`src/rtl/bram_rr_arbiter.sv`:
```
// Round-robin arbiter sharing one single-port BRAM between requesters A and B.
// After reset it sweeps INIT_VALUE into every location before granting any command.
module bram_rr_arbiter #(
  parameter int                    DATA_WIDTH    = 32,
  parameter int                    ADDRESS_WIDTH = 6,
  parameter logic [DATA_WIDTH-1:0] INIT_VALUE    = '0
) (
  input  logic                     clk,
  input  logic                     clr,

  input  logic                     a_req,
  input  logic                     a_we,
  input  logic [ADDRESS_WIDTH-1:0] a_addr,
  input  logic [DATA_WIDTH-1:0]    a_wdata,
  output logic                     a_gnt,
  output logic                     a_rvalid,
  output logic [DATA_WIDTH-1:0]    a_rdata,

  input  logic                     b_req,
  input  logic                     b_we,
  input  logic [ADDRESS_WIDTH-1:0] b_addr,
  input  logic [DATA_WIDTH-1:0]    b_wdata,
  output logic                     b_gnt,
  output logic                     b_rvalid,
  output logic [DATA_WIDTH-1:0]    b_rdata,

  output logic                     busy,

  output logic                     mem_n_clr,
  output logic                     mem_read_en,
  output logic                     mem_write_en,
  output logic [ADDRESS_WIDTH-1:0] mem_addr,
  output logic [DATA_WIDTH-1:0]    mem_data_in,
  input  logic [DATA_WIDTH-1:0]    mem_data_out
);

  localparam logic [0:0] ST_INIT = 1'b0;
  localparam logic [0:0] ST_RUN  = 1'b1;

  localparam logic PORT_A = 1'b0;
  localparam logic PORT_B = 1'b1;

  localparam logic [ADDRESS_WIDTH-1:0] LAST_ADDR = '1;

  logic [0:0]               state;
  logic [ADDRESS_WIDTH-1:0] init_cnt;
  logic                     rr_ptr;

  logic                     sweep;
  logic                     run;
  logic                     any_gnt;

  logic                     cmd_vld_p1;
  logic                     cmd_we_p1;
  logic                     cmd_own_p1;
  logic [ADDRESS_WIDTH-1:0] cmd_addr_p1;
  logic [DATA_WIDTH-1:0]    cmd_wdata_p1;

  logic                     rd_vld_p2;
  logic                     rd_own_p2;

  logic [DATA_WIDTH-1:0]    a_rdata_hold;
  logic [DATA_WIDTH-1:0]    b_rdata_hold;

  // clr gates everything combinationally so nothing is granted or issued while reset is held
  assign sweep = (state == ST_INIT) && !clr;
  assign run   = (state == ST_RUN)  && !clr;
  assign busy  = clr || (state == ST_INIT);

  // ---- stage p0: arbitration ----
  assign a_gnt   = run && a_req && (!b_req || (rr_ptr == PORT_A));
  assign b_gnt   = run && b_req && (!a_req || (rr_ptr == PORT_B));
  assign any_gnt = a_gnt || b_gnt;

  always_ff @(posedge clk) begin
    if (clr) begin
      state    <= ST_INIT;
      init_cnt <= '0;
      rr_ptr   <= PORT_A;
    end else begin
      case (state)
        ST_INIT: begin
          init_cnt <= init_cnt + 1'b1;
          if (init_cnt == LAST_ADDR) begin
            state <= ST_RUN;
          end
        end
        ST_RUN: begin
          if (any_gnt) begin
            rr_ptr <= a_gnt ? PORT_B : PORT_A;
          end
        end
        default: state <= ST_INIT;
      endcase
    end
  end

  // ---- stage p1: command register feeding the BRAM ----
  // During the sweep the address/data registers track the init writes, so after the
  // sweep the idle BRAM inputs hold the last swept location instead of jumping back.
  always_ff @(posedge clk) begin
    if (clr) begin
      cmd_vld_p1   <= 1'b0;
      cmd_we_p1    <= 1'b0;
      cmd_own_p1   <= PORT_A;
      cmd_addr_p1  <= '0;
      cmd_wdata_p1 <= '0;
    end else if (state == ST_INIT) begin
      cmd_vld_p1   <= 1'b0;
      cmd_addr_p1  <= init_cnt;
      cmd_wdata_p1 <= INIT_VALUE;
    end else begin
      cmd_vld_p1 <= any_gnt;
      if (any_gnt) begin
        cmd_we_p1    <= a_gnt ? a_we    : b_we;
        cmd_own_p1   <= a_gnt ? PORT_A  : PORT_B;
        cmd_addr_p1  <= a_gnt ? a_addr  : b_addr;
        cmd_wdata_p1 <= a_gnt ? a_wdata : b_wdata;
      end
    end
  end

  assign mem_n_clr    = ~clr;
  assign mem_write_en = sweep || (run && cmd_vld_p1 && cmd_we_p1);
  assign mem_read_en  = run && cmd_vld_p1 && !cmd_we_p1;
  assign mem_addr     = sweep ? init_cnt   : cmd_addr_p1;
  assign mem_data_in  = sweep ? INIT_VALUE : cmd_wdata_p1;

  // ---- stage p2: read return, owner tag travels with the read ----
  always_ff @(posedge clk) begin
    if (clr) begin
      rd_vld_p2 <= 1'b0;
      rd_own_p2 <= PORT_A;
    end else begin
      rd_vld_p2 <= mem_read_en;
      rd_own_p2 <= cmd_own_p1;
    end
  end

  assign a_rvalid = rd_vld_p2 && (rd_own_p2 == PORT_A) && !clr;
  assign b_rvalid = rd_vld_p2 && (rd_own_p2 == PORT_B) && !clr;

  // BRAM output is live only in the return cycle; the hold registers keep it afterwards
  always_ff @(posedge clk) begin
    if (a_rvalid) begin
      a_rdata_hold <= mem_data_out;
    end
    if (b_rvalid) begin
      b_rdata_hold <= mem_data_out;
    end
  end

  assign a_rdata = a_rvalid ? mem_data_out : a_rdata_hold;
  assign b_rdata = b_rvalid ? mem_data_out : b_rdata_hold;

endmodule

```
`config.mk`:
```
export PLATFORM = ihp-sg13g2
export DESIGN_NAME = bram_rr_arbiter
export DESIGN_NICKNAME = d
export VERILOG_FILES = /design/src/rtl/bram_rr_arbiter.sv
export SDC_FILE = /design/constraint.sdc
export NUM_CORES = 1
export LEC_CHECK = 0
export BUFFER_PORTS_ARGS = -buffer_cell sg13g2_buf_2
export CORE_MARGIN = 17
export CORE_UTILIZATION = 45
export DETAILED_ROUTE_END_ITERATION = 16
export PLACE_DENSITY_LB_ADDON = 0.15
export SKIP_CTS_REPAIR_TIMING = 1
export SLEW_MARGIN = 10
export SYNTH_ARGS = -nofsm -noshare
export SYNTH_HDL_FRONTEND = slang
export SYNTH_SLANG_ARGS = --single-unit
```
`constraint.sdc`:
```
create_clock -name clk -period 1.7 [get_ports clk]
set_input_delay 0.51 -clock clk [delete_from_list [all_inputs] [get_ports clk]]
set_output_delay 0.51 -clock clk [all_outputs]
set_load 0.05 [all_outputs]
```
==> results of run 1 <==
==> how the worst min path moves through the flow <==
stage	from	to	slack [ps]	cells after the start
floorplan	cmd_own_p1$_SDFFE_PP0P_	rd_own_p2$_SDFF_PP0_	250	1
global placement	cmd_own_p1$_SDFFE_PP0P_	rd_own_p2$_SDFF_PP0_	280	1
detailed placement	cmd_own_p1$_SDFFE_PP0P_	rd_own_p2$_SDFF_PP0_	290	1
CTS	cmd_own_p1$_SDFFE_PP0P_	rd_own_p2$_SDFF_PP0_	290	1
global route	a_wdata[13]	cmd_wdata_p1[13]$_SDFFE_PP0P_	290	3
finish	cmd_own_p1$_SDFFE_PP0P_	rd_own_p2$_SDFF_PP0_	280	1
==> state kept, by name, summed over array words and instances, names as in the netlist <==
register and flops:
a_rdata_hold 32, cmd_vld_p1 1, cmd_own_p1 1, rd_vld_p2 1, init_cnt 6, rr_ptr 1, cmd_we_p1 1, rd_own_p2 1
b_rdata_hold 32, state 1, cmd_wdata_p1 32, cmd_addr_p1 6
==> power groups by stage <==
stage	Combinational (mW)	Sequential [mW]	Clock [mW]
CTS	0.231	3.70	3.94
detailed placement	0.230	3.72	0
finish	0.252	3.70	3.93
global route	0.273	3.70	4.12
global placement	0.225	3.72	0
floorplan	0.0993	3.72	0
==> logic make-up after synthesis <==
kind of cell	synth area share [%]
AOI/OAI and AO/OA	10.18
xor gates and xnor gates	0.7950
buffers and inverters	5.565
DFF	61.72
muxes	13.91
other	0.07950
and+or+nand+nor	7.752
==> final cells by class <==
type                            instances  area [um2]  share of cell area (%)
Sequential cell                       115        5634                   36.59
Tie cell                              115       834.6                   5.421
Clock inverter                         13       70.76                  0.4596
Inverter                               30       165.1                   1.072
Timing Repair Buffer                  334        4099                   26.62
Multi-Input combinational cell        248        3090                   20.07
Clock buffer                           49        1504                   9.769
==> worst max-delay path: cells and delay by family <==
kind,cells,cell delay (ps)
AND/OR/NAND/NOR,2,170
multiplexers,1,200
buffers and inverters,4,370
==> through the flow <==
stage                     instance area (um2)  util [%]  hold WS, ps  TNS [ps]
after floorplan                         10170         -        253.6    -1.841
after global placement                  12580     63.31        281.0     -5236
after detailed placement                12590     63.35        285.3     -5798
after CTS                               14160     71.27        288.0     -6368
after global routing                    15400     77.48        291.7     -9119
final                                   15400     77.48        284.1     -3514
==> Yosys cell counts (all sizes together) (5+ instances only) <==
| master | count | share of area [%] |
|---|---|---|
| dfrbpq | 115 | 62 |
| o21ai | 34 | 3.4 |
| buf | 28 | 3.8 |
| mux2 | 70 | 14 |
| a21oi | 16 | 1.6 |
| a22oi | 39 | 4.6 |
| inv | 30 | 1.8 |
| nand2 | 14 | 1.1 |
| nor2 | 8 | 0.64 |
| nand2b | 5 | 0.50 |
| nor2b | 38 | 3.8 |
==> placed cells by master (no fill, tap or decap), types with 5 or more instances in the layout <==
| master | instances |
|---|---|
| mux2_2 | 48 |
| dfrbpq_1 | 115 |
| nand2b_1 | 5 |
| buf_16 | 20 |
| a22oi_1 | 39 |
| buf_8 | 104 |
| buf_2 | 168 |
| mux2_1 | 22 |
| buf_1 | 83 |
| buf_4 | 8 |
| nand2_1 | 13 |
| inv_1 | 42 |
| a21oi_1 | 16 |
| o21ai_1 | 34 |
| nor2_1 | 8 |
| tiehi | 115 |
| nor2b_1 | 34 |
==> routing by layer <==
metal,GRT usage (%),part of all wire (%),vias up
Metal1,-,-,2393
Metal2,23.66,54,2198
Metal3,16.57,44,112
Metal4,0,2.5,0
Metal5,0,0,-
==> results.py, run 1 <==
metrics = {
    "critical_path": {
        "slowest_delay_ps": 200,
        "crit_start": "clr",
        "worst_setup_path_end_kind": "output pin",
        "startpoint_type": "primary input",
        "slowest_stage": "mux2_2",
        "arrival_ps": 1270,
        "required_ps": 1190,
        "cp_common_cell": "buf_8",
        "path_class": "primary input to output pin",
        "reg2reg_from": "state$_SDFF_PP0_",
        "timing.rr.end": "cmd_wdata_p1[16]$_SDFFE_PP0P_",
        "crit_chain": "buf_2 > nor2b_2 > nor2b_2 > buf_8 > buf_8 > mux2_2 > buf_8",
        "worst_r2r_path_depth": 10,
        "r2r_slack_ps": 240,
        "cp-endpoint": "a_rdata[25]",
        "critPathMaxFanout": 8,
    },
    "drt": {
        "wl_um": 25430,
        "drc": 0,
        "wl_metal2_um": 13690,
        "metal4WireLength_um": 623,
        "num_vias": 4703,
        "wl_metal3_um": 11120,
        "first_pass_iters": 4,
        "wl_per_cell_um": 28.13,
        "viasPerCell": 5.202,
        "drtIter0Drc": 239,
        "detail-route-antenna-nets": 0,
    },
    "final_layout": {
        "n_fill_cell": 765,
        "stdcell_count": 904,
        "fin_nets": 1007,
        "drive_gt1_share_pct": 39.38,
        "areaGrowthSynthToFinish_pct": 68.64,
        "num_antenna_cells": 0,
    },
    "sta": {
        "post-route-period-util_pct": 104.5,
        "finalSetupViolations": 65,
        "hold_violations": 0,
        "rsz0062_at_grt": "true",
        "final.min_clock_period_ps": 1777,
        "timing.fmax_mhz": 562.7,
        "slew_viol_final": 0,
        "finalClockSkew_ps": 10.87,
        "layout_setup_ws_ps": -77.22,
        "tightest_slew_ps": 270.0,
        "relSlewSlack_pct": 89.23,
        "fanout_violations": 1,
    },
    "global_route": {
        "grt_start_max_net_pins": 17,
        "grt_usage_pct": 9.871,
        "grt-ovfl-total": 0,
        "grt_pass1_vias": 4870,
        "grt_pass1_wl_um": 34470,
        "antenna_found_initial": 0,
    },
    "yosys": {
        "ys_seq_area_share_pct": 61.72,
        "synth-seq-cells": 115,
        "synthFlopType": "dfrbpq_1",
        "syn_area_mm2": 0.009130,
        "syn_inst": 422,
        "avgSynthCellArea_um2": 21.64,
        "ys_types": 27,
        "yosys_warnings": 1,
    },
    "power_and_ir_drop": {
        "powerDensity_mw_per_mm2": 511.7,
        "power.share.switching_pct": 16.10,
        "clkPwrFrac_pct": 49.9,
        "leakage_nw": 449.9,
        "p_total_mw": 7.879,
        "p_int_mw": 6.610,
        "p_comb_share_pct": 3.2,
        "seq_power_share_pct": 46.9,
        "peakVddDrop_mv": 4.187,
        "p_switching_mw": 1.268,
    },
    "run": {
        "max_cap_viol_count": 0,
    },
    "cts": {
        "path_clk_slew_ps": 20,
        "cts_buffer_depth": 3,
        "cts_root_buf": "buf_8",
        "clk_latency_ps": 370,
        "cts_tree": "done",
        "cts_sinks": 115,
        "cts_buffers": 49,
        "htreeDepth": 5,
    },
    "place": {
        "post-dp-hpwl_um": 18190,
        "pre_cts_slack_ps": -99.86,
        "port_buffers": 223,
        "dp.cells": 812,
        "gp_congestion": 0.5964,
    },
    "floorplan": {
        "die_h_um": 176.4,
        "num_rows": 37,
        "io_pins": 224,
        "chipWidth_um": 176.4,
        "initial_core_util_pct": 45.95,
        "core_mm2": 0.01987,
        "num_tap_cells": 0,
        "dieArea_mm2": 0.03113,
    },
    "outcome": {
        "status": "finished, violations left",
        "violations": "fanout limit, setup timing",
    },
    "worst_hold_path": {
        "hp-class": "flop to flop",
    },
}
Note: power is estimated with default switching activity, not from simulation.
==> run 2, diff against run 1 <==
--- a/config.mk
+++ b/config.mk
@@ -10,7 +10,6 @@
 export CORE_UTILIZATION = 45
 export DETAILED_ROUTE_END_ITERATION = 16
 export PLACE_DENSITY_LB_ADDON = 0.15
-export SKIP_CTS_REPAIR_TIMING = 1
 export SLEW_MARGIN = 10
 export SYNTH_ARGS = -nofsm -noshare
 export SYNTH_HDL_FRONTEND = slang
==> constraint.sdc (replaced) <==
create_clock -name clk -period 1.7 [get_ports clk]
set_input_delay 0.34 -clock clk [delete_from_list [all_inputs] [get_ports clk]]
set_output_delay 0.34 -clock clk [all_outputs]
set_load 0.05 [all_outputs]
==> results.py, run 2 (synthesis results as in run 1) <==
metrics = {
    "place": {
        "post-dp-hpwl_um": 17670,
        "gp_congestion": 0.6084,
        "port_buffers": 223,
        "placed_cell_area_mm2": 0.01201,
        "pre_cts_slack_ps": 77.62,
    },
    "cts": {
        "cts_sinks": 115,
        "cts_buffer_depth": 3,
        "path_clk_slew_ps": 20,
        "cts_buffers": 49,
        "clk_latency_ps": 360,
        "postCtsSetupBuffers": 0,
        "cts_tree": "done",
        "htreeDepth": 5,
        "cts_root_buf": "buf_8",
    },
    "run": {
        "max_cap_viol_count": 0,
    },
    "sta": {
        "tightest_slew_ps": 256.7,
        "finalClockSkew_ps": 5.490,
        "fanout_violations": 1,
        "layout_setup_ws_ps": 84.33,
        "final.min_clock_period_ps": 1616,
        "tns_ps": 0,
        "slew_viol_final": 0,
        "relSlewSlack_pct": 89.76,
        "post-route-period-util_pct": 95.04,
        "finalSetupViolations": 0,
        "hold_violations": 0,
        "timing.fmax_mhz": 618.9,
    },
    "global_route": {
        "grt_usage_pct": 9.436,
        "antenna_found_initial": 0,
        "grt_pass1_vias": 4709,
        "grt_start_max_net_pins": 17,
        "grt_pass1_wl_um": 32770,
        "grt-ovfl-total": 0,
    },
    "power_and_ir_drop": {
        "peakVddDrop_mv": 6.569,
        "leakage_nw": 498.5,
        "powerDensity_mw_per_mm2": 564.9,
    },
    "final_layout": {
        "final_cell_mix": "buf_2 (203), dfrbpq_1 (115), tiehi (115), mux2_1 (70), inv_1 (42)",
        "areaGrowthSynthToFinish_pct": 51.17,
        "fin_nets": 939,
        "drive_gt1_share_pct": 34.93,
        "final_core_util_pct": 69.46,
        "top_regs": "a_rdata_hold x32, b_rdata_hold x32, cmd_wdata_p1 x32",
        "layout_commonest_cell": "buf_2",
        "fin_area_mm2": 0.01380,
        "num_antenna_cells": 0,
    },
    "floorplan": {
        "dieArea_mm2": 0.03113,
        "core_mm2": 0.01987,
        "initial_core_util_pct": 45.95,
        "chipWidth_um": 176.4,
        "num_tap_cells": 0,
        "die_h_um": 176.4,
        "num_rows": 37,
        "io_pins": 224,
    },
    "critical_path": {
        "required_ps": 1360,
        "worst_r2r_path_depth": 7,
        "crit_chain": "nor2b_2 > nand2_1 > buf_4 > buf_2 > mux2_1 > buf_2",
        "worst_setup_path_end_kind": "output pin",
        "arrival_ps": 1280,
        "reg2reg_from": "state$_SDFF_PP0_",
        "timing.rr.end": "cmd_wdata_p1[28]$_SDFFE_PP0P_",
        "cp_common_cell": "buf_2",
        "path_class": "flop to output pin",
        "slowest_stage": "mux2_1",
        "critPathMaxFanout": 8,
        "slowest_delay_ps": 200,
        "startpoint_type": "flop",
        "r2r_slack_ps": 410,
    },
    "outcome": {
        "violations": "fanout limit",
        "status": "finished, violations left",
    },
    "drt": {
        "viasPerCell": 5.205,
        "wl_metal2_um": 11260,
        "first_pass_iters": 4,
        "wl_per_cell_um": 26.57,
        "drtIter0Drc": 266,
        "drc": 0,
        "wl_um": 22210,
        "wl_metal3_um": 10400,
        "metal4WireLength_um": 550,
        "num_vias": 4351,
        "detail-route-antenna-nets": 0,
    },
    "worst_hold_path": {
        "hold_end": "cmd_wdata_p1[9]$_SDFFE_PP0P_",
        "hold_start": "a_wdata[9]",
        "min_path_cells": 3,
        "hp-class": "primary input to flop",
    },
}
==> run 2: changes by cell type in the layout (fill, tap and decap cells not counted), sizes merged <==
cell / before / now
buf: 383 / 315
==> run 2: power breakdown <==
group	internal, mW	switching, mW	total, mW
clock network	2.80	1.07	3.88
registers	3.69	0.00927	3.70
logic	0.0986	0.126	0.224
==> run 2: worst max-delay path by stage <==
stage | start | to | slack [ps] | cells after the start
final | rd_vld_p2$_SDFF_PP0_ | b_rdata[4] | 80 | 6
after global routing | rd_vld_p2$_SDFF_PP0_ | b_rdata[4] | -10 | 6
after CTS | rd_vld_p2$_SDFF_PP0_ | a_rdata[1] | 2 | 6
after detailed placement | clr | cmd_wdata_p1[28]$_SDFFE_PP0P_ | 80 | 9
after global placement | clr | a_rdata[16] | 120 | 7
after floorplan | clr | mem_read_en | 10 | 5
==> run 2: metrics by stage <==
stage / instances / total power, mW / hold slack, ps
4_1_cts: 836 / 7.824 / 137.2
6_report: 836 / 7.797 / 150.9
2_1_floorplan: 536 / 3.814 / 254.8
3_3_place_gp: 773 / 3.935 / 271.3
3_5_place_dp: 774 / 3.939 / 280.7
5_1_grt: 836 / 8.007 / 139.1
==> run 2: routing by layer <==
layer / global-route usage, % / share of wire (%) / vias to the layer above
Metal5: 0 / 0 / -
Metal4: 0.07247 / 2.5 / 0
Metal3: 15.93 / 47 / 97
Metal2: 22.42 / 51 / 1990
Metal1: - / - / 2264
==> run 2: repair_timing <==
item                       in CTS  in global routing
gates resized for setup         9                 29
hold buffers                    0                  0
setup endpoints to repair      28                 56
==> run 2: cell type report <==
cell class | instances | area [um2]
timing repair buffer | 266 | 2605
multi-input combinational | 248 | 2988
inverter | 30 | 165.1
sequential | 115 | 5634
tie | 115 | 834.6
fill | 886 | 6069
clock buffer | 49 | 1504
clock inverter | 13 | 70.76
==> run 2: critical path: cells and delay by family, from the launching register on <==
kind	cells	cell delay, ps
buffers and inverters	3	420
multiplexers	1	200
flip-flops	1	160
AND/OR/NAND/NOR	2	120
